`src/rtl/sd_cmd_response_receiver.sv`:
```
// SD command-line response receiver: waits within the NCR window for a start bit,
// shifts in a 48/136-bit response, checks tx bit, CRC7 and end bit, and reports the fields.
module sd_cmd_response_receiver #(
  parameter int unsigned gNcrCycles = 64
) (
  input  logic         Clk,
  input  logic         ResetAsync,
  input  logic         Cmd,
  input  logic         Arm,
  input  logic         LongResp,
  input  logic         CheckCrc,
  output logic         Busy,
  output logic         Done,
  output logic [5:0]   Index,
  output logic [31:0]  Arg,
  output logic [119:0] LongData,
  output logic [6:0]   RespCrc,
  output logic         TimeoutErr,
  output logic         TxBitErr,
  output logic         CrcErr,
  output logic         EndBitErr
);

  localparam int unsigned CNT_W   = 8;
  localparam int unsigned FRAME_W = 134;
  localparam logic [CNT_W-1:0] SHORT_LAST = CNT_W'(47);
  localparam logic [CNT_W-1:0] LONG_LAST  = CNT_W'(135);
  localparam logic [CNT_W-1:0] NCR_LAST   = CNT_W'(gNcrCycles - 1);

  typedef enum logic [1:0] {
    IDLE,
    WAIT_START,
    SHIFT,
    FINISH
  } state_e;

  state_e               state_q, state_d;
  logic [CNT_W-1:0]     cnt_q, cnt_d;
  logic [FRAME_W-1:0]   frame_q, frame_d;
  logic [6:0]           crc_q, crc_d;
  logic                 long_q, long_d;
  logic                 chk_q, chk_d;
  logic                 to_q, to_d;
  logic                 txe_q, txe_d;
  logic                 ende_q, ende_d;

  logic                 busy_q, busy_d;
  logic                 done_q, done_d;
  logic [5:0]           index_q, index_d;
  logic [31:0]          arg_q, arg_d;
  logic [119:0]         ldata_q, ldata_d;
  logic [6:0]           rcrc_q, rcrc_d;
  logic                 to_err_q, to_err_d;
  logic                 tx_err_q, tx_err_d;
  logic                 crc_err_q, crc_err_d;
  logic                 end_err_q, end_err_d;

  // Serial CRC7, generator x^7 + x^3 + 1, MSB first.
  function automatic logic [6:0] crc7_step(input logic [6:0] c, input logic b);
    logic fb;
    fb = c[6] ^ b;
    return {c[5:3], c[2] ^ fb, c[1:0], fb};
  endfunction

  always_comb begin
    state_d   = state_q;
    cnt_d     = cnt_q;
    frame_d   = frame_q;
    crc_d     = crc_q;
    long_d    = long_q;
    chk_d     = chk_q;
    to_d      = to_q;
    txe_d     = txe_q;
    ende_d    = ende_q;
    busy_d    = busy_q;
    done_d    = 1'b0;
    index_d   = index_q;
    arg_d     = arg_q;
    ldata_d   = ldata_q;
    rcrc_d    = rcrc_q;
    to_err_d  = to_err_q;
    tx_err_d  = tx_err_q;
    crc_err_d = crc_err_q;
    end_err_d = end_err_q;

    unique case (state_q)
      IDLE: begin
        // An Arm coinciding with the Done pulse is dropped.
        if (Arm && !done_q) begin
          long_d    = LongResp;
          chk_d     = CheckCrc;
          cnt_d     = '0;
          frame_d   = '0;
          crc_d     = '0;
          to_d      = 1'b0;
          txe_d     = 1'b0;
          ende_d    = 1'b0;
          busy_d    = 1'b1;
          index_d   = '0;
          arg_d     = '0;
          ldata_d   = '0;
          rcrc_d    = '0;
          to_err_d  = 1'b0;
          tx_err_d  = 1'b0;
          crc_err_d = 1'b0;
          end_err_d = 1'b0;
          state_d   = WAIT_START;
        end
      end

      WAIT_START: begin
        if (!Cmd) begin
          frame_d = {frame_q[FRAME_W-2:0], Cmd};
          cnt_d   = CNT_W'(1);
          if (!long_q) crc_d = crc7_step(crc_q, Cmd);
          state_d = SHIFT;
        end else if (cnt_q == NCR_LAST) begin
          to_d    = 1'b1;
          state_d = FINISH;
        end else begin
          cnt_d = cnt_q + CNT_W'(1);
        end
      end

      SHIFT: begin
        frame_d = {frame_q[FRAME_W-2:0], Cmd};
        cnt_d   = cnt_q + CNT_W'(1);
        // Short CRC spans ordinals 0..39; long CRC skips the 8-bit header (8..127).
        if (long_q ? (cnt_q >= CNT_W'(8) && cnt_q <= CNT_W'(127)) : (cnt_q <= CNT_W'(39)))
          crc_d = crc7_step(crc_q, Cmd);
        if (cnt_q == CNT_W'(1) && Cmd) txe_d = 1'b1;
        if (cnt_q == (long_q ? LONG_LAST : SHORT_LAST)) begin
          if (!Cmd) ende_d = 1'b1;
          state_d = FINISH;
        end
      end

      FINISH: begin
        done_d  = 1'b1;
        busy_d  = 1'b0;
        state_d = IDLE;
        if (to_q) begin
          to_err_d = 1'b1;
        end else begin
          index_d   = long_q ? frame_q[133:128] : frame_q[45:40];
          arg_d     = long_q ? 32'd0 : frame_q[39:8];
          ldata_d   = long_q ? frame_q[127:8] : 120'd0;
          rcrc_d    = frame_q[7:1];
          tx_err_d  = txe_q;
          end_err_d = ende_q;
          crc_err_d = chk_q && (frame_q[7:1] != crc_q);
        end
      end

      default: state_d = IDLE;
    endcase
  end

  always_ff @(posedge Clk or posedge ResetAsync) begin
    if (ResetAsync) begin
      state_q   <= IDLE;
      cnt_q     <= '0;
      frame_q   <= '0;
      crc_q     <= '0;
      long_q    <= 1'b0;
      chk_q     <= 1'b0;
      to_q      <= 1'b0;
      txe_q     <= 1'b0;
      ende_q    <= 1'b0;
      busy_q    <= 1'b0;
      done_q    <= 1'b0;
      index_q   <= '0;
      arg_q     <= '0;
      ldata_q   <= '0;
      rcrc_q    <= '0;
      to_err_q  <= 1'b0;
      tx_err_q  <= 1'b0;
      crc_err_q <= 1'b0;
      end_err_q <= 1'b0;
    end else begin
      state_q   <= state_d;
      cnt_q     <= cnt_d;
      frame_q   <= frame_d;
      crc_q     <= crc_d;
      long_q    <= long_d;
      chk_q     <= chk_d;
      to_q      <= to_d;
      txe_q     <= txe_d;
      ende_q    <= ende_d;
      busy_q    <= busy_d;
      done_q    <= done_d;
      index_q   <= index_d;
      arg_q     <= arg_d;
      ldata_q   <= ldata_d;
      rcrc_q    <= rcrc_d;
      to_err_q  <= to_err_d;
      tx_err_q  <= tx_err_d;
      crc_err_q <= crc_err_d;
      end_err_q <= end_err_d;
    end
  end

  assign Busy       = busy_q;
  assign Done       = done_q;
  assign Index      = index_q;
  assign Arg        = arg_q;
  assign LongData   = ldata_q;
  assign RespCrc    = rcrc_q;
  assign TimeoutErr = to_err_q;
  assign TxBitErr   = tx_err_q;
  assign CrcErr     = crc_err_q;
  assign EndBitErr  = end_err_q;

endmodule

```
`config.mk`:
```
export PLATFORM = ihp-sg13g2
export DESIGN_NAME = sd_cmd_response_receiver
export DESIGN_NICKNAME = d
export VERILOG_FILES = /design/src/rtl/sd_cmd_response_receiver.sv
export SDC_FILE = /design/constraint.sdc
export NUM_CORES = 1
export LEC_CHECK = 0
export ABC_AREA = 1
export BUFFER_PORTS_ARGS = -buffer_cell sg13g2_buf_2
export CAP_MARGIN = 15
export CORE_MARGIN = 20
export CORE_UTILIZATION = 25
export DETAILED_ROUTE_END_ITERATION = 10
export SYNTH_ARGS = -nofsm -noshare
export SYNTH_HDL_FRONTEND = slang
export SYNTH_SLANG_ARGS = --single-unit
```
`constraint.sdc`:
```
create_clock -name Clk -period 12.3 [get_ports Clk]
set_input_delay 2.46 -clock Clk [delete_from_list [all_inputs] [get_ports Clk]]
set_output_delay 2.46 -clock Clk [all_outputs]
set_load 0.02 [all_outputs]
```
==> impl_results.md, run 1 <==
- Outcome: completed
- NetSw: 787.5 uW
- Die footprint: 131800 um2
- Period utilization: 33.71%
- Synth Cell Area: 26080 um2
- Total grt overflow: 0
- Area grow syn2layout: 17.31%
- Synth top area cells: dfrbpq_1 (61%), o21ai_1 (11%), nand4_1 (6.4%)
- Final Critical Period: 4146 ps
- Yosys cell types: 26
- Hold path cells: 2
- #FFs+latches synth: 327
- Comb pwr share: 18.2%
- Critical path endpoint category: flop
- Hold crit path type: reg2reg
- Slew HR: 89.73%
- CTS Hold Bufs: 0
- Max Freq: 241.2 MHz
- Hold_ws: 293.8 ps
- R2r endpoint: frame_q[82]
- Flop-to-flop setup slack: 10170 ps
- Worst EP arrival: 4290 ps
- CTS sink count: 327
- Post-DRT Antenna Nets: 0
- Critical path launch point type: primary input
- PostCTS Resize Cnt: 0
- Clock power share: 32.7%
- Share of cells above drive strength 1: 13.60%
- Syn nets: 1516
- DP HPWL: 42190 um
- Max stage delay on crit path: 210 ps
- Synth area leader: dfrbpq_1
- Max Root-Sink Buffers: 3
- Vias: 11370
- Syn Inst Count: 1510
- ANT cells: 0
- Crit-path max FO: 8
- DR vias/cell: 6.162
- Count leader, synth: dfrbpq_1
- Wirelength per Cell: 29.69 um
- Crit path kind: in2reg
- Inserted Clock Buffers: 50
- Max VDD drop: 954.1 uV
- Gr usage total: 5.346%
- Clk root buf: buf_16
- Die X: 363.0 um
- Final Skew: 6.477 ps
- Initial antenna violation count: 0
- Flop pwr share: 49.0%
- Average cell area after synthesis: 17.27 um2
- Cell leakage power: 4653 nW
- Most frequent CP cell: buf_1
- RSZ-0062 raised after global routing: no
- Cell Chain, Critical Path: buf_2 > nor2b_1 > nor2b_1 > nor2_2 > nand2_2 > inv_4 > buf_1 > buf_1 > buf_1 > buf_1 > buf_1 > buf_1 > buf_1 > nand3_1 > o21ai_1
- Pwr Total: 3.087 mW
- Switching share of power: 25.51%
- Max-cap check violation count: 0
- Pre-antenna DRT Iters: 4
- Vias in the first global route: 11690
- Initial Util: 25.47%
- Routed wire length: 54780 um
- WP data required: 12450 ps
- Pre-CTS WS: 7887 ps
- Fin. Hold Viols: 0
- Worst Max-Slew Pin Slew: 257.6 ps
- Core area: 102400 um2
- R2r startpoint: state_q[1]
- Synth cell count leaders: dfrbpq_1 (327), o21ai_1 (322), inv_1 (305)
- Final nets: 1845
- Placer Congestion: 0.5059
- # Taps: 0
- Total negative slack: 0 ps
- PwrDens: 100.9 nW/um2
- Ys flop type: dfrbpq_1
- I/O Pins: 177
- Skew-Pair Late Insertion Delay: 280 ps
- Reg2reg path depth: 14
- Seq/Total Area, Yosys: 61.41%
- Post-CTS setup buffer count: 0
- Max-slew violation count: 0
- Slowest CP cell: buf_1
- Warnings from Yosys: 1
- Min setup slack post-route: 8154 ps
- DIE HEIGHT: 363.0 um
- Int Pwr: 2.295 mW
- Top-area cell type share of the netlist area: 61.41%
- 1st-iter DRT viols: 599
- First-pass GRT wire length: 83290 um
- Pins over their fanout limit: 0
- Clock slew at reported path FFs: 30 ps
- Hold path startpoint: LongData[86]
- Final Util: 29.88%
- Setup Viol. Count Final: 0
- Site Rows: 84
- IO Port Bufs: 176
- DRC: 0
- CTS tree: done
- Largest net degree at the start of global routing: 9
- Hold Path Sink: LongData[86]
- H-tree depth: 3
worst max path at each step:
stage                     from          end  slack (ps)  cells after the start
finish                     Arm  frame_q[82]        8150                     15
CTS                        Arm  frame_q[82]        8210                     15
floorplan           ResetAsync       Arg[0]        4120                      1
global route               Arm  frame_q[82]        8000                     15
global placement           Arm  frame_q[81]        7900                     15
detailed placement         Arm  frame_q[82]        7890                     15
cells in the final DEF, fill, tap and decap left out, drive strengths merged, types with 2 or more instances in the layout:
| cell type | count |
|---|---|
| inv | 312 |
| nor2 | 21 |
| nand3 | 170 |
| nand2b | 4 |
| nor2b | 6 |
| nand3b | 2 |
| o21ai | 322 |
| nor3 | 2 |
| nand4 | 153 |
| buf | 455 |
| xnor2 | 4 |
| xor2 | 4 |
| nand2 | 53 |
| dfrbpq | 327 |
| a21oi | 7 |
power groups by stage:
stage               sequential [mW]  combinational [mW]  clock (mW)
global route                   1.52               0.627        1.06
global placement               1.53               0.545           0
detailed placement             1.53               0.559           0
finish                         1.51               0.563        1.01
floorplan                      1.55               0.461           0
CTS                            1.51               0.562        1.02
per-stage QoR:
| stage | area, um2 | cells |
|---|---|---|
| finish | 30600 | 1845 |
| global route | 30600 | 1845 |
| CTS | 30600 | 1845 |
| detailed placement | 28010 | 1787 |
| global placement | 28010 | 1787 |
| floorplan | 26080 | 1510 |
per-layer routing:
layer / global-route usage (%) / vias up / wire length, um
Metal1: - / 5973 / -
Metal3: 9.292 / 161 / 26500
Metal5: 0 / - / 12
Metal4: 0.06396 / 4 / 828
Metal2: 12.30 / 5231 / 27440
sequential cells by signal, summed over array words and instances (netlist names), 2 cells and up:
signal / cells
Index: 6
cnt_q: 8
frame_q: 134
LongData: 120
Arg: 32
RespCrc: 7
crc_q: 7
state_q: 2
worst max-delay path: cells and delay by family:
family	cells	cell delay [ps]
compound gates	1	50
simple gates	5	480
buf+inv	9	1300
cell families after synthesis:
family	share of synthesized area, %
buffers and inverters	11.48
AND/OR/NAND/NOR	15.09
AO/OA/AOI/OAI	11.49
flip-flops	61.41
XOR/XNOR	0.4452
multiplexers	0.06956
final cells by class:
cell class | instances | area, um2
fillers | 6736 | 71820
clock buffers | 57 | 2586
clock inverters | 1 | 5.443
inverters | 311 | 1711
repair buffers | 398 | 3208
flip-flops and latches | 327 | 16020
multi-input cells | 751 | 7069
No activity file was read; power rests on OpenSTA's default activity.
==> run 2: changes to the inputs <==
- clock period: 12.3 -> 3.8 ns (I/O delays scaled with it)
==> run 2 against run 1 <==
First-iteration DRC count up 33%. Clock-buffer cell count did not move. Register-to-register slack worse by 8400 ps. Routed wire length about the same. Utilization hardly changed. Setup slack worse by 6500 ps. Highest routed layer is now Metal4.
==> impl_results.md, run 2 (same netlist as run 1, synthesis figures left out) <==
- Cell leakage power: 4649 nW (was 4653 nW)
- Routed wire length: 54750 um (was 54780 um)
- PwrDens: 325.8 nW/um2 (was 100.9 nW/um2)
- Vias in the first global route: 11660 (was 11690)
- Period utilization: 56.05%
- Max stage delay on crit path: 290 ps (was 210 ps)
- Flop-to-flop setup slack: 1800 ps (was 10170 ps)
- Largest register by flop count: frame_q (unchanged)
- Hold path startpoint: TimeoutErr (was LongData[86])
- DRC: 0 (unchanged)
- Total grt overflow: 0 (unchanged)
- Post-DRT Antenna Nets: 0 (unchanged)
- Max VDD drop: 5420 uV (was 954.1 uV)
- Number of flip-flops in the largest register: 134 (unchanged)
- Post-route cell area: 30630 um2 (was 30600 um2)
- First-pass GRT wire length: 83070 um (was 83290 um)
- Hold path cells: 2 (unchanged)
- Max Freq: 469.5 MHz
- Final Skew: 5.345 ps (was 6.477 ps)
- Total negative slack: 0 ps (unchanged)
- Clk root buf: buf_16 (unchanged)
- 1st-iter DRT viols: 798 (was 599)
- R2r endpoint: Arg[24] (was frame_q[82])
- Critical path endpoint category: flop (unchanged)
- RSZ-0062 raised after global routing: no (unchanged)
- Most frequent cells in the layout: dfrbpq_1 (327), o21ai_1 (322), inv_1 (305), buf_1 (223), buf_2 (178) (was dfrbpq_1 (327), o21ai_1 (322), inv_1 (306), buf_1 (222), buf_2 (176))
- Cell Chain, Critical Path: buf_2 > nor2b_1 > nand2_1 > nand2_1 > buf_2 > buf_1 > buf_1 > buf_1 > o21ai_1 (was buf_2 > nor2b_1 > nor2b_1 > nor2_2 > nand2_2 > inv_4 > buf_1 > buf_1 > buf_1 > buf_1 > buf_1 > buf_1 > buf_1 > nand3_1 > o21ai_1)
- Post-CTS setup buffer count: 0 (unchanged)
- # Taps: 0 (unchanged)
- Max-slew violation count: 0 (unchanged)
- H-tree depth: 3 (unchanged)
- WP data required: 3950 ps (was 12450 ps)
- Most frequent CP cell: buf_1 (unchanged)
- CTS tree: done (unchanged)
- Hold Path Sink: TimeoutErr (was LongData[86])
- I/O Pins: 177 (unchanged)
- CTS sink count: 327 (unchanged)
- Initial Util: 25.47% (unchanged)
- R2r startpoint: state_q[1] (unchanged)
- PostCTS Resize Cnt: 0 (unchanged)
- Worst Max-Slew Pin Slew: 370.4 ps (was 257.6 ps)
- DR vias/cell: 6.185 (was 6.162)
- Crit-path max FO: 8 (unchanged)
- DIE HEIGHT: 363.0 um (unchanged)
- ANT cells: 0 (unchanged)
- Max-cap check violation count: 0 (unchanged)
- Skew-Pair Late Insertion Delay: 280 ps (about the same)
- Hold crit path type: reg2reg (unchanged)
- Largest net degree at the start of global routing: 9 (unchanged)
- Finished Layout Cells: 1848 (was 1845)
- Setup Viol. Count Final: 0 (unchanged)
- Final nets: 1848 (was 1845)
- Crit path kind: in2reg (unchanged)
- Area grow syn2layout: 17.41% (was 17.31%)
- Site Rows: 84 (unchanged)
- Clock slew at reported path FFs: 20 ps (was 30 ps)
- Placed cell count: 1790 (was 1787)
- Max Root-Sink Buffers: 3 (unchanged)
- Wirelength per Cell: 29.63 um (was 29.69 um)
- Initial antenna violation count: 0 (unchanged)
- CTS Hold Bufs: 0 (unchanged)
- Fin. Hold Viols: 0 (unchanged)
- Share of cells above drive strength 1: 13.74% (was 13.60%)
- Slowest CP cell: nand2_1 (was buf_1)
- Die footprint: 131800 um2 (unchanged)
- Vias: 11430 (was 11370)
- DP HPWL: 42200 um (was 42190 um)
- Hold_ws: 286.0 ps (was 293.8 ps)
- Critical path launch point type: primary input (unchanged)
- Die X: 363.0 um (unchanged)
- Post-DP Area: 28030 um2 (was 28010 um2)
- Commonest non-fill, non-tap cell in the layout: dfrbpq_1 (unchanged)
- Pins over their fanout limit: 0 (unchanged)
- Slew HR: 85.23% (was 89.73%)
- Reg2reg path depth: 10 (was 14)
- Fillers: 6730 (was 6736)
- Gr usage total: 5.341% (was 5.346%)
- Pre-antenna DRT Iters: 5 (was 4)
- Outcome: completed (unchanged)
- IO Port Bufs: 176 (unchanged)
- Setup crit start: Arm (unchanged)
- Final Critical Period: 2130 ps
- Inserted Clock Buffers: 50 (unchanged)
- Core area: 102400 um2 (unchanged)
- Worst EP arrival: 2280 ps (was 4290 ps)
- Placer Congestion: 0.5069 (was 0.5059)
run 2: power by group:
| part | internal, mW | switching (mW) |
|---|---|---|
| Combinational | 0.418 | 1.42 |
| Clock | 2.18 | 1.05 |
| Sequential | 4.84 | 0.0674 |
run 2: area by class of cell:
type                            instances  area (um2)  area share, %
Clock buffer                           57        2586          8.442
Clock inverter                          1       5.443        0.01777
Sequential cell                       327       16020          52.31
Timing Repair Buffer                  401        3233          10.56
Inverter                              311        1713          5.593
Multi-Input combinational cell        751        7069          23.08
run 2: metrics by stage:
step	setup slack (ps)	util, %	power (mW)
final	1670	29.90	9.977
after global routing	1514	29.90	10.38
after CTS	1661	29.90	10.03
after detailed placement	1326	27.37	6.777
after global placement	1407	27.37	6.722
after floorplan	51.04	-	6.464
run 2: per-layer routing:
metal | part of all wire, % | wire length, um | track usage (%) | vias up
Metal3 | 49 | 26990 | 9.386 | 180
Metal5 | 0 | 0 | 0 | -
Metal2 | 49 | 26840 | 12.22 | 5273
Metal4 | 1.7 | 923 | 0 | 0
Metal1 | - | - | - | 5977
run 2: critical path, delay by kind of cell:
family,cells,cell delay [ps]
AOI/OAI and AO/OA,1,90
and+or+nand+nor,3,580
buffers and inverters,5,840
run 2: worst max-delay path by stage:
stage	slack (ps)	endpoint
floorplan	50	Arg[0]
global placement	1410	LongData[25]
detailed placement	1330	Arg[25]
CTS	1660	Arg[25]
global route	1510	Arg[25]
finish	1670	Arg[25]
==> run 3: changes to the inputs <==
- ABC_AREA: 1 -> 0
- clock period: 3.8 -> 2.12 ns (I/O delays scaled with it)
==> run 3 against run 2 <==
Flip-flop and latch count is the same. Synthesized cell count shrank 3.0%. Critical endpoint is now LongData[72]. Routed wire length shrank 6.3%. Total power grew 67%. Critical path type is now reg2reg. Critical path depth shrank 1. Utilization grew 0.052 points. Hold slack lost 6.6 ps. Register-to-register slack lost 1300 ps.
==> impl_results.md, run 3 <==
- Outcome: completed (unchanged)
- Commonest non-fill, non-tap cell in the layout: dfrbpq_1 (unchanged)
- R2r startpoint: state_q[1] (unchanged)
- Total grt overflow: 0 (unchanged)
- Critical path endpoint category: flop (unchanged)
- Worst EP arrival: 1770 ps (was 2280 ps)
- Hold Path Sink: LongData[55] (was TimeoutErr)
- Most frequent cells in the layout: dfrbpq_1 (327), nand2_1 (314), o21ai_1 (298), buf_2 (204), buf_1 (203) (was dfrbpq_1 (327), o21ai_1 (322), inv_1 (305), buf_1 (223), buf_2 (178))
- Seq/Total Area, Yosys: 61.66% (was 61.41%)
- Simple-Gate Fraction of Synth Area: 16.00% (was 15.09%)
- Initial antenna violation count: 0 (unchanged)
- DR vias/cell: 5.976 (was 6.185)
- Warnings from Yosys: 1 (unchanged)
- Max VDD drop: 9958 uV (was 5420 uV)
- Syn nets: 1470 (was 1516)
- Max-slew violation count: 0 (unchanged)
- Synth cell count leaders: dfrbpq_1 (327), nand2_1 (314), o21ai_1 (298) (was dfrbpq_1 (327), o21ai_1 (322), inv_1 (305))
- Number of flip-flops in the largest register: 134 (unchanged)
- RSZ-0062 raised after global routing: no (unchanged)
- Max Root-Sink Buffers: 3 (unchanged)
- Clock slew at reported path FFs: 30 ps (was 20 ps)
- Routed wire length: 51280 um (was 54750 um)
- Ys flop type: dfrbpq_1 (unchanged)
- Mux contribution to synthesized area: 1.048% (was 0.06956%)
- Average cell area after synthesis: 17.75 um2 (was 17.27 um2)
- Final Skew: 4.571 ps (was 5.345 ps)
- PwrDens: 543.6 nW/um2 (was 325.8 nW/um2)
- H-tree depth: 3 (unchanged)
- Fillers: 6627 (was 6730)
- Crit path kind: reg2reg (was in2reg)
- Worst Max-Slew Pin Slew: 479.8 ps (was 370.4 ps)
- IO Port Bufs: 176 (unchanged)
- Total negative slack: 0 ps (unchanged)
- Cell leakage power: 4670 nW (was 4649 nW)
- Hold path startpoint: LongData[55] (was TimeoutErr)
- Pins over their fanout limit: 0 (unchanged)
- Inserted Clock Buffers: 50 (unchanged)
- Period utilization: 76.67%
- # Taps: 0 (unchanged)
- Post-CTS setup buffer count: 0 (unchanged)
- Largest register by flop count: frame_q (unchanged)
- Skew-Pair Late Insertion Delay: 280 ps (about the same)
- Slew HR: 80.86% (was 85.23%)
- Post-synthesis compound-gate area fraction: 11.94% (was 11.49%)
- Wirelength per Cell: 28.13 um (was 29.63 um)
- Hold path cells: 2 (unchanged)
- DRC: 0 (unchanged)
- ANT cells: 0 (unchanged)
- Pwr Total: 16.65 mW (was 9.977 mW)
- Final nets: 1823 (was 1848)
- CTS Hold Bufs: 0 (unchanged)
- Placer Congestion: 0.5381 (was 0.5069)
- Placed cell count: 1765 (was 1790)
- Clk root buf: buf_16 (unchanged)
- First-pass GRT wire length: 78960 um (was 83070 um)
- Max Freq: 615.2 MHz
- Pre-CTS WS: 427.0 ps (was 1326 ps)
- Min setup slack post-route: 494.5 ps (was 1670 ps)
- Critical path launch point type: flop (was primary input)
- Core area: 102300 um2 (was 102400 um2)
- Site Rows: 84 (unchanged)
- Final Critical Period: 1625 ps
- Setup Viol. Count Final: 0 (unchanged)
- Flop-to-flop setup slack: 490 ps (was 1800 ps)
- Syn Inst Count: 1464 (was 1510)
- Top-area cell type share of the netlist area: 61.66% (was 61.41%)
- Pre-antenna DRT Iters: 4 (was 5)
- Synth Cell Area: 25980 um2 (was 26080 um2)
- DIE HEIGHT: 362.4 um (was 363.0 um)
- Post-DRT Antenna Nets: 0 (unchanged)
- CTS sink count: 327 (unchanged)
- Finished Layout Cells: 1823 (was 1848)
- Gr usage total: 5.031% (was 5.341%)
- Initial Util: 25.41% (was 25.47%)
- DP HPWL: 39270 um (was 42200 um)
- Count leader, synth: dfrbpq_1 (unchanged)
- Yosys cell types: 36 (was 26)
- Die footprint: 131300 um2 (was 131800 um2)
- Xor and xnor fraction of the mapped netlist area: 0.5028% (was 0.4452%)
- Vias: 10900 (was 11430)
- Area grow syn2layout: 17.90% (was 17.41%)
- Largest family of logic cells by synthesized area: simple AND/OR/NAND/NOR gates (unchanged)
- Max-cap check violation count: 0 (unchanged)
- Fin. Hold Viols: 0 (unchanged)
- Die X: 362.4 um (was 363.0 um)
- Vias in the first global route: 11370 (was 11660)
- 1st-iter DRT viols: 419 (was 798)
- Largest net degree at the start of global routing: 9 (unchanged)
- CTS tree: done (unchanged)
- I/O Pins: 177 (unchanged)
- Share of cells above drive strength 1: 15.85% (was 13.74%)
- #FFs+latches synth: 327 (unchanged)
- Synth area leader: dfrbpq_1 (unchanged)
- WP data required: 2260 ps (was 3950 ps)
- Synth top area cells: dfrbpq_1 (62%), o21ai_1 (10%), nand2_1 (8.8%) (was dfrbpq_1 (61%), o21ai_1 (11%), nand4_1 (6.4%))
- PostCTS Resize Cnt: 0 (unchanged)
- Crit-path max FO: 8 (unchanged)
- R2r endpoint: LongData[72] (was Arg[24])
- Hold crit path type: reg2reg (unchanged)
- Final Util: 29.95% (was 29.90%)
- Reg2reg path depth: 8 (was 10)
-- run 3: cell types whose count changed after synthesis, moves of 14 or more --
cell,delta
nand4_1,-150
inv_1,-157
mux2_1,+14
buf_2,+35
o21ai_1,-24
nand3_1,-32
buf_1,-45
nand2_1,+268
a22oi_1,+15
-- run 3: logic make-up after synthesis --
logic type | Yosys count
buf+inv | 266
flops | 327
xor+xnor | 9
mux | 15
simple gates | 513
compound gates | 334
-- run 3: worst max path at each step --
stage | startpoint | endpoint | slack [ps] | cells after the start
floorplan | ResetAsync | Arg[0] | 70 | 1
global placement | Arm | frame_q[62] | 490 | 9
detailed placement | Arm | frame_q[58] | 430 | 9
CTS | state_q[1] | LongData[73] | 470 | 8
global route | state_q[1] | LongData[71] | 310 | 8
finish | state_q[1] | LongData[72] | 490 | 8
-- run 3: worst max-delay path, cell delays in order, from the launching register on --
cell      delay [ps]
dfrbpq_1         260
nand2_2          160
inv_4             50
and2_1           230
buf_4            210
buf_1            200
buf_1            190
nand2_1           80
o21ai_1          100
-- run 3: through the flow --
stage | instance area [um2] | hold WS (ps)
global placement | 28030 | 272.8
CTS | 30630 | 282.5
finish | 30630 | 279.4
floorplan | 25990 | 266.7
global route | 30630 | 290.1
detailed placement | 28040 | 275.5
-- run 3: area by class of cell --
cell class	count	area [um2]	area share, %
repair buffers	418	3538	11.55
multi-input cells	871	7662	25.01
inverters	149	821.9	2.683
flip-flops and latches	327	16020	52.30
clock buffers	57	2586	8.440
clock inverters	1	5.443	0.01777
-- run 3: report_power, final --
part	switching [mW]	internal [mW]	total, mW
registers	0.130	8.64	8.77
clock network	1.90	3.91	5.81
logic	1.42	0.654	2.07
-- run 3: layer usage --
metal	global-route usage (%)	routed length [um]
Metal4	0.06735	605
Metal5	0	0
Metal2	11.12	24610
Metal3	9.104	26070
